--- src/rtl/writeback_vector_sequencer.sv ---
// Writeback stage: selects ALU/memory results, writes scalars in one cycle and
// streams a V-bit vector result into the vector register file as V/L lane beats.
module writeback_vector_sequencer #(
    parameter int N = 32,
    parameter int V = 256,
    parameter int R = 5,
    parameter int L = 64
) (
    input  logic                                      clk,
    input  logic                                      rst,
    input  logic                                      RegWriteW,
    input  logic                                      RegWriteVW,
    input  logic                                      MemtoRegW,
    input  logic [N-1:0]                              ALUResultW,
    input  logic [N-1:0]                              ReadDataW,
    input  logic [V-1:0]                              ALUResultVW,
    input  logic [V-1:0]                              ReadDataVW,
    input  logic [R-1:0]                              WA3W,
    output logic [N-1:0]                              ResultW,
    output logic                                      WE3,
    output logic [R-1:0]                              WA3,
    output logic [N-1:0]                              WD3,
    output logic                                      WEV,
    output logic [R-1:0]                              WAV,
    output logic [L-1:0]                              WDV,
    output logic [((V/L) > 1 ? $clog2(V/L) : 1)-1:0] LaneV,
    output logic                                      EnW,
    output logic                                      BusyW
);

    localparam int B  = V / L;
    localparam int CW = (B > 1) ? $clog2(B) : 1;

    typedef enum logic {
        IDLE,
        VBEAT
    } state_t;

    state_t          state, stateNext;
    logic [CW-1:0]   cnt, cntNext;
    logic [V-1:0]    vbuf;
    logic [R-1:0]    abuf;
    logic            capture;
    logic [V-1:0]    vsrc;

    assign ResultW = MemtoRegW ? ReadDataW : ALUResultW;
    assign vsrc    = MemtoRegW ? ReadDataVW : ALUResultVW;

    assign WE3 = RegWriteW & (state == IDLE);
    assign WA3 = WA3W;
    assign WD3 = ResultW;

    always_ff @(posedge clk or posedge rst) begin
        if (rst) begin
            state <= IDLE;
            cnt   <= '0;
            vbuf  <= '0;
            abuf  <= '0;
        end else begin
            state <= stateNext;
            cnt   <= cntNext;
            if (capture) begin
                vbuf <= vsrc;
                abuf <= WA3W;
            end
        end
    end

    // Beat 0 is written straight from the pipeline register; later beats come
    // from vbuf/abuf so the frozen register's inputs are never re-sampled.
    always_comb begin
        stateNext = state;
        cntNext   = cnt;
        capture   = 1'b0;
        WEV       = 1'b0;
        WAV       = WA3W;
        WDV       = vsrc[L-1:0];
        LaneV     = '0;
        EnW       = 1'b1;
        BusyW     = 1'b0;

        unique case (state)
            IDLE: begin
                if (RegWriteVW) begin
                    WEV = 1'b1;
                    if (B > 1) begin
                        EnW       = 1'b0;
                        capture   = 1'b1;
                        cntNext   = CW'(1);
                        stateNext = VBEAT;
                    end
                end
            end
            VBEAT: begin
                WEV   = 1'b1;
                LaneV = cnt;
                WDV   = vbuf[int'(cnt)*L +: L];
                WAV   = abuf;
                BusyW = 1'b1;
                if (cnt == CW'(B - 1)) begin
                    EnW       = 1'b1;
                    cntNext   = '0;
                    stateNext = IDLE;
                end else begin
                    EnW     = 1'b0;
                    cntNext = cnt + CW'(1);
                end
            end
            default: stateNext = IDLE;
        endcase
    end

endmodule

--- config.mk ---
export PLATFORM = asap7
export DESIGN_NAME = writeback_vector_sequencer
export DESIGN_NICKNAME = d
export VERILOG_FILES = /design/src/rtl/writeback_vector_sequencer.sv
export SDC_FILE = /design/constraint.sdc
export NUM_CORES = 1
export LEC_CHECK = 0
export BUFFER_PORTS_ARGS = -buffer_cell BUFx2_ASAP7_75t_R
export CORE_AREA = 0.8 0.8 24.2 24.4
export CORNER = BC
export CTS_BUF_LIST = BUFx8_ASAP7_75t_R
export CTS_CLUSTER_SIZE = 25
export DETAILED_ROUTE_END_ITERATION = 12
export DIE_AREA = 0 0 25 25.2
export PLACE_DENSITY = 0.73
export SYNTH_ARGS = -nofsm -noshare
export SYNTH_HDL_FRONTEND = slang
export SYNTH_SLANG_ARGS = --single-unit
--- constraint.sdc ---
# times in ps, capacitances in fF
create_clock -name clk -period 720 [get_ports clk]
set_input_delay 36 -clock clk [delete_from_list [all_inputs] [get_ports clk]]
set_output_delay 36 -clock clk [all_outputs]
set_load 0.5 [all_outputs]
==> results of run 1 <==
path summary, 6_finish.rpt:
path,startpoint,to,slack [ps],depth (start not counted)
setup / recovery,state,WDV[36],272,4
hold / removal,WA3W[4],abuf[4],4,3
setup reg to reg,state,vbuf[241],336,5
hold reg to reg,vbuf[227],vbuf[227],39,1
max in group asynchronous,rst,vbuf[115],598,6
min in group asynchronous,rst,vbuf[212],11,5
sequential cells by signal, summed over array words and instances (netlist names):
name / count
state: 1
abuf: 5
vbuf: 256
cnt: 2
routing by layer:
metal	GRT usage	routed length (um)	vias up	share of wire
M2	0.3419	2628	12660	0.33
M1	-	-	8812	-
M7	0.00008809	0	-	0
M5	0.05573	531	0	0.067
M3	0.2719	3539	2205	0.44
M4	0.06188	1256	540	0.16
M6	0	0	0	0
cells by family after synthesis:
kind of cell	after synthesis	synth area share
buffers and inverters	407	0.09612
AO/OA/AOI/OAI	750	0.3414
other	1	0.0001710
flip-flops	264	0.3913
AND/OR/NAND/NOR	498	0.1704
XOR/XNOR	1	0.0006271
worst max-delay path, delay by kind of cell, from the launching register on:
| kind | cells | cell delay (ps) |
|---|---|---|
| DFF | 1 | 57 |
| buffers and inverters | 2 | 78 |
| AOI/OAI and AO/OA | 1 | 68 |
| and+or+nand+nor | 1 | 105 |
cells in the mapped netlist:
library cell  count  area [um2]
AO21x1           96       8.398
AOI21x1         192       22.39
TIEHIx1           1     0.04374
OR2x2           130       11.37
INVx1           196       8.573
OAI21x1         130       15.16
BUFx6f            2      0.2916
OR3x1             1     0.08748
BUFx3            13       1.137
XNOR2x2           1      0.1604
OA211x2         192       22.39
AO222x2          64       11.20
NAND2x1         267       23.36
DFFASRHQNx1     264       100.1
NOR2x1            1     0.08748
OA21x2           76       7.757
BUFx2           188       13.71
AND2x2           99       8.661
BUFx4f            7      0.8165
INVx2             1     0.05832
power groups by stage:
stage          logic (mW)  registers [mW]  clock network (mW)
5_1_grt              1.91            1.25               0.456
2_1_floorplan        1.33            1.23                   0
3_3_place_gp         1.71            1.24                   0
4_1_cts              1.82            1.23               0.437
6_report             1.85            1.23               0.432
3_5_place_dp         1.72            1.24                   0
per-stage QoR:
stage                     setup slack, ps  hold WS [ps]  power (mW)  instances    util
after floorplan                     181.1         37.54       2.559       2184       -
after global placement              365.6         38.31       2.948       2897  0.5683
after detailed placement            354.3         38.84       2.966       2897  0.5683
after CTS                           283.1      0.006044       3.486       3391  0.6402
after global routing                264.2        0.3465       3.612       3397  0.6419
final                               272.4         3.921       3.509       3397  0.6419
layout make-up:
| type | instances | area share |
|---|---|---|
| Sequential cell | 264 | 0.2838 |
| Multi-Input combinational cell | 1249 | 0.3720 |
| Inverter | 197 | 0.02465 |
| Clock buffer | 37 | 0.01836 |
| Timing Repair Buffer | 1200 | 0.2523 |
| Clock inverter | 12 | 0.001737 |
| Tap cell | 174 | 0.01439 |
| Tie cell | 264 | 0.03275 |
==> impl_metrics.toml, run 1 <==
[run_status]
outcome = "completed"

[layout]
final_common_cell = "BUFx2"
drive_above_1_share = 0.5613
seq_area_um2 = 100.1
area_growth_pct = 37.87
multi_input_area_um2 = 131.1
final_area_um2 = 352.6
mostFrequentLayoutCells = "1,177 x BUFx2, 266 x NAND2x1, 264 x DFFASRHQNx1, 264 x TIEHIx1, 201 x INVx1"
nNetsFinal = 3793
fillers = 2846
antenna_cells = 0

[clocking]
root_buffer = "BUFx8"
cts_buffer_depth = 3
insertion_delay_ps = 66
clk_pin_slew_worst_paths_ps = 12
holdBufCountCts = 445
cts_sinks = 264
cts_tree = "built"
postCtsSetupBuffers = 0
cts_resized = 0
h-tree-depth = 1
numCtsBuffers = 31

[sta]
worstMarginPinSlew_ps = 299.9
post-route-min-period_ps = 447.6
final-hold-violation-count = 0
finalMaxSlewViolations = 0
finalCritPeriodShare = 0.6216
rsz0062_at_grt = "false"
setup_viol = 0
finalSetupTns_ps = 0
slew_headroom = 0.06277
fmax_ghz = 2.234
fin_skew_ps = 4.601

[detailed_routing]
antenna_left = 0
routed_via_density = 7.130
drcViolationCount = 0
wire_per_inst_um = 2.342
via_count = 24220
drtPass1Iterations = 4
routed_wl_um = 7957
drt_iter0_markers = 619

[critical_path]
path_max_fanout = 67
crit_slowest_cell = "NOR2x2"
critical_path_class = "flop to output port"
end_kind = "output port"
path_cells = "BUFx3 -> NOR2x2 -> AO222x2 -> BUFx2"
start_kind = "flop"
arrival_ps = 412
required_ps = 684
cpPeakStageDelay_ps = 105

[die]
io_pins = 730
placementRows = 87
die_y_um = 25.20
die-area_um2 = 630.0
start_util = 0.4656
die_w_um = 25
core_area_um2 = 549.2

[power_and_ir_drop]
internal_power_mw = 2.233
vdd_drop_max_v = 0.005650
power.clock.fraction = 0.123
combPwrFrac = 0.526
seq_power_share = 0.351
power.share.switching = 0.3637
power_leakage_nw = 193.7
p_switching_mw = 1.276
power_density_nw_per_um2 = 9954

[yosys]
ys_seq_elements = 264
syn_inst = 1921
ys_seq_area_frac = 0.3913
netlist_area_um2 = 255.7
avgSynthCellArea_um2 = 0.1331
yosys_warnings = 1
synth_cell_type_count = 20

[grt]
grt_usage = 0.1474
grt_pass1_vias = 22640
grt_max_degree = 140
grt_overflow = 0
grt_pass1_wl_um = 11970

[placement]
io_buffer_count = 729
gp_congestion = 0.6304
dp_hpwl_um = 5741
placed_area_um2 = 312.1

[min_path]
hp-class = "input port to flop"

[job]
maxCapViolations = 0
Note: power is estimated with default switching activity, not from simulation.
==> inputs of run 2 (changes only) <==
--- a/config.mk
+++ b/config.mk
@@ -6,13 +6,13 @@
 export NUM_CORES = 1
 export LEC_CHECK = 0
 export BUFFER_PORTS_ARGS = -buffer_cell BUFx2_ASAP7_75t_R
-export CORE_AREA = 0.8 0.8 24.2 24.4
+export CORE_MARGIN = 0.75
+export CORE_UTILIZATION = 48
 export CORNER = BC
 export CTS_BUF_LIST = BUFx8_ASAP7_75t_R
 export CTS_CLUSTER_SIZE = 25
 export DETAILED_ROUTE_END_ITERATION = 12
-export DIE_AREA = 0 0 25 25.2
-export PLACE_DENSITY = 0.73
+export PLACE_DENSITY = 0.78
 export SYNTH_ARGS = -nofsm -noshare
 export SYNTH_HDL_FRONTEND = slang
 export SYNTH_SLANG_ARGS = --single-unit
==> constraint.sdc (replaced) <==
# times in ps, capacitances in fF
create_clock -name clk -period 385 [get_ports clk]
set_input_delay 19.25 -clock clk [delete_from_list [all_inputs] [get_ports clk]]
set_output_delay 19.25 -clock clk [all_outputs]
set_load 0.5 [all_outputs]
==> impl_metrics.toml, run 2 (synthesized netlist as in run 1, its figures left out) <==
[run_status]
outcome = "finished, violations left"
violations = "slew limit, setup timing"

[critical_path]
crit_slowest_cell = "OA211x2"
cp_common_cell = "BUFx2"
required_ps = 435
cpPeakStageDelay_ps = 106
end_kind = "flop"
start_kind = "flop"
critical_path_class = "flop to flop"
arrival_ps = 482
path_cells = "AND2x2 -> BUFx6f -> OA211x2 -> BUFx2 -> AOI21x1 -> BUFx2"
path_max_fanout = 133

[sta]
fmax_ghz = 2.316
setup_viol = 62
fin_ws_ps = -46.71
post-route-min-period_ps = 431.7
finalMaxSlewViolations = 82
finalCritPeriodShare = 1.121
fin_skew_ps = 3.997
worstMarginPinSlew_ps = 438.0
slew_headroom = -0.3689
finalSetupTns_ps = -2260
final-hold-violation-count = 0

[layout]
top_register = "vbuf"
fillers = 2011
multi_input_area_um2 = 131.1
drive_above_1_share = 0.6302
largestRegisters = "vbuf x256, abuf x5, cnt x2"
seq_area_um2 = 100.1
area_growth_pct = 55.33
final_area_um2 = 397.2
nNetsFinal = 4396
antenna_cells = 0
final_common_cell = "BUFx2"
mostFrequentLayoutCells = "1,758 x BUFx2, 266 x NAND2x1, 264 x DFFASRHQNx1, 264 x TIEHIx1, 204 x INVx1"
largest_reg_flops = 256
finish.utilization = 0.7507

[detailed_routing]
routed_wl_um = 9570
routed_via_density = 7.177
antenna_left = 0
wire_per_inst_um = 2.391
drtPass1Iterations = 5
drcViolationCount = 0
drt_iter0_markers = 675
via_count = 28720

[grt]
busiest_layer = "M2"
grt.m4_usage = 0.07348
grt_pass1_vias = 24060
grt_overflow = 0
gr-usage-m2 = 0.3718
grt_pass1_wl_um = 12920
grt_max_degree = 134
grt_use_m3 = 0.3289
grt_usage = 0.1670

[power_and_ir_drop]
finalPower_mw = 7.253
power_density_nw_per_um2 = 18260
power_leakage_nw = 222.9
vdd_drop_max_v = 0.007298

[clocking]
cts_buffer_depth = 3
h-tree-depth = 1
numCtsBuffers = 31
root_buffer = "BUFx8"
insertion_delay_ps = 65
cts_tree = "built"
cts_sinks = 264
postCtsSetupBuffers = 0
clk_pin_slew_worst_paths_ps = 12

[die]
placementRows = 85
start_util = 0.4833
die-area_um2 = 604.2
core_area_um2 = 529.2
die_y_um = 24.58
io_pins = 730
die_w_um = 24.58

[min_path]
hp-class = "input port to flop"

[placement]
placed_area_um2 = 314.5
dp_hpwl_um = 5973
gp_congestion = 0.6892
io_buffer_count = 729

[job]
maxCapViolations = 0
run 2: layout make-up:
class	instances	area share
clock buffers	39	0.01718
clock inverters	16	0.002129
multi-input cells	1249	0.3302
tie cells	264	0.02907
well taps	170	0.01248
flip-flops and latches	264	0.2519
repair buffers	1803	0.3351
inverters	197	0.02195
run 2: power breakdown:
group / total (mW) / internal [mW] / leakage (nW) / switching (mW)
logic: 4.08 / 2.31 / 184 / 1.77
clock network: 0.851 / 0.467 / 6.36 / 0.384
registers: 2.32 / 1.85 / 32.5 / 0.468
total: 7.25 / 4.63 / 223 / 2.63
run 2: per-stage QoR:
step                hold WS [ps]  std cells  setup WS [ps]
floorplan                  24.13       2184          118.5
global placement           38.40       2917          124.3
detailed placement         38.91       2917          121.5
CTS                       -21.90       3570          47.11
global route             -0.2200       4002         -13.28
finish                     2.320       4002         -46.71
run 2: repair_timing:
action	4_1_cts	5_1_grt
hold buffers	598	432
endpoints found under the hold margin	329	127
resized for setup	0	0
run 2: final timing paths:
kind,start,end,slack [ps],cells past startpoint
max,state,vbuf[227],-47,6
min,ReadDataVW[159],vbuf[159],2,6
max reg2reg,state,vbuf[227],-47,6
min reg2reg,abuf[3],abuf[3],50,2
max in group asynchronous,rst,vbuf[123],287,7
min in group asynchronous,rst,vbuf[7],14,6
run 2: worst max-delay path, delay by kind of cell, from the launching register on:
kind / cells / cell delay, ps
AND/OR/NAND/NOR: 1 / 33
AO/OA/AOI/OAI: 2 / 114
buffers and inverters: 3 / 56
flip-flops: 1 / 76
run 2: routing by layer:
metal	up-vias	routed length [um]	part of all wire
M7	-	1	0.00010
M6	2	4	0.00042
M5	4	508	0.053
M4	647	1670	0.17
M3	3274	4654	0.49
M2	14770	2731	0.29
M1	10020	-	-
==> inputs of run 3 (changes only) <==
--- a/config.mk
+++ b/config.mk
@@ -7,12 +7,13 @@
 export LEC_CHECK = 0
 export BUFFER_PORTS_ARGS = -buffer_cell BUFx2_ASAP7_75t_R
 export CORE_MARGIN = 0.75
-export CORE_UTILIZATION = 48
+export CORE_UTILIZATION = 45
 export CORNER = BC
 export CTS_BUF_LIST = BUFx8_ASAP7_75t_R
 export CTS_CLUSTER_SIZE = 25
 export DETAILED_ROUTE_END_ITERATION = 12
-export PLACE_DENSITY = 0.78
+export HOLD_SLACK_MARGIN = 6.0
+export PLACE_DENSITY = 0.74
 export SYNTH_ARGS = -nofsm -noshare
 export SYNTH_HDL_FRONTEND = slang
 export SYNTH_SLANG_ARGS = --single-unit
==> impl_metrics.toml, run 3 (synthesized netlist as in run 1, its figures left out) <==
[layout]
top_register = "vbuf"
largest_reg_flops = 256
stdcell_count = 4291
mostFrequentLayoutCells = "2,043 x BUFx2, 266 x NAND2x1, 264 x DFFASRHQNx1, 264 x TIEHIx1, 205 x INVx1"
final_common_cell = "BUFx2"
area_growth_pct = 63.45
largestRegisters = "vbuf x256, abuf x5, cnt x2"
drive_above_1_share = 0.6554
antenna_cells = 0
nNetsFinal = 4679

[placement]
post-place-ws_ps = 106.7
gp_congestion = 0.6337
placed_cells_incl_taps = 2921
dp_hpwl_um = 6022
io_buffer_count = 729

[sta]
fmax_ghz = 2.733
setup_viol = 0
fin_skew_ps = 3.873
finalCritPeriodShare = 0.9503
final-hold-violation-count = 0
slew_headroom = -0.1232
finalMaxSlewViolations = 37
worstMarginPinSlew_ps = 359.4
finalSetupTns_ps = 0
post-route-min-period_ps = 365.9
fin_ws_ps = 19.12
rsz0062_at_grt = "false"

[clocking]
insertion_delay_ps = 65
cts_resized = 0
holdBufCountCts = 599
clk_pin_slew_worst_paths_ps = 12
postCtsSetupBuffers = 0
cts_tree = "built"
cts_sinks = 264
h-tree-depth = 1
numCtsBuffers = 31
cts_buffer_depth = 3
root_buffer = "BUFx8"

[grt]
grt_pass1_wl_um = 12590
grt_usage = 0.1530
grt_max_degree = 131
grt_pass1_vias = 23930
grt_overflow = 0

[die]
start_util = 0.4520
die_w_um = 25.34
core_area_um2 = 565.8
io_pins = 730
placementRows = 88
die-area_um2 = 642.0
die_y_um = 25.34

[critical_path]
start_kind = "flop"
required_ps = 366
crit_slowest_cell = "AND2x2"
path_max_fanout = 70
critical_path_class = "flop to output port"
arrival_ps = 347
end_kind = "output port"
path_cells = "BUFx6f -> INVx1 -> AND2x2 -> AO222x2 -> BUFx2"
cpPeakStageDelay_ps = 71

[run_status]
violations = "slew limit"
outcome = "finished, violations left"

[detailed_routing]
via_count = 30160
antenna_left = 0
wire_per_inst_um = 2.367
drtPass1Iterations = 7
drcViolationCount = 0
routed_via_density = 7.030
drt_iter0_markers = 840
routed_wl_um = 10160

[power_and_ir_drop]
power_density_nw_per_um2 = 17610
power_leakage_nw = 236.4
vdd_drop_max_v = 0.007543

[min_path]
hp-class = "input port to flop"

[job]
maxCapViolations = 0
[run 3: cell types whose count changed in the layout (fill, tap and decap cells not counted), sizes merged]
cell,delta
BUF,+281
INV,+2
[run 3: final timing paths]
kind	from	to	slack [ps]	cells after the start
max reg2reg	state	vbuf[108]	74	6
min	ReadDataVW[66]	vbuf[66]	6	6
max	state	WDV[35]	19	5
min in group asynchronous	rst	vbuf[23]	13	6
min reg2reg	vbuf[200]	vbuf[200]	50	2
max in group asynchronous	rst	vbuf[37]	269	7
[run 3: stage by stage]
| stage | total power [mW] | hold slack (ps) | util | instance area, um2 |
|---|---|---|---|---|
| finish | 7.360 | 5.937 | 0.7387 | 418.0 |
| global route | 7.539 | 3.436 | 0.7387 | 418.0 |
| CTS | 6.788 | -21.66 | 0.6465 | 365.8 |
| detailed placement | 5.565 | 38.84 | 0.5562 | 314.7 |
| global placement | 5.543 | 38.40 | 0.5562 | 314.7 |
| floorplan | 4.766 | 24.13 | - | 267.3 |
[run 3: layout make-up]
class / instances / area, um2
fill: 2153 / 147.8
tie: 264 / 11.55
timing repair buffer: 2086 / 154.0
clock buffer: 37 / 6.474
tap: 176 / 5.132
sequential: 264 / 100.1
clock inverter: 18 / 0.9477
inverter: 197 / 8.719
multi-input combinational: 1249 / 131.1
[run 3: worst max-delay path, delay by kind of cell, from the launching register on]
kind            cells  cell delay (ps)
flops               1               45
buf+inv             3               65
compound gates      1               58
simple gates        1               71
[run 3: power by group]
part	switching, mW	internal (mW)
Sequential	0.461	1.85
Combinational	1.83	2.39
Clock	0.382	0.445
[run 3: routing by layer]
metal | GRT usage | routed length [um] | part of all wire | up-vias
M7 | 0 | 13 | 0.0013 | -
M6 | 0 | 9 | 0.00089 | 8
M5 | 0.04285 | 627 | 0.062 | 20
M4 | 0.06531 | 1764 | 0.17 | 734
M3 | 0.2946 | 4917 | 0.48 | 3436
M2 | 0.3502 | 2825 | 0.28 | 15380
M1 | - | - | - | 10590
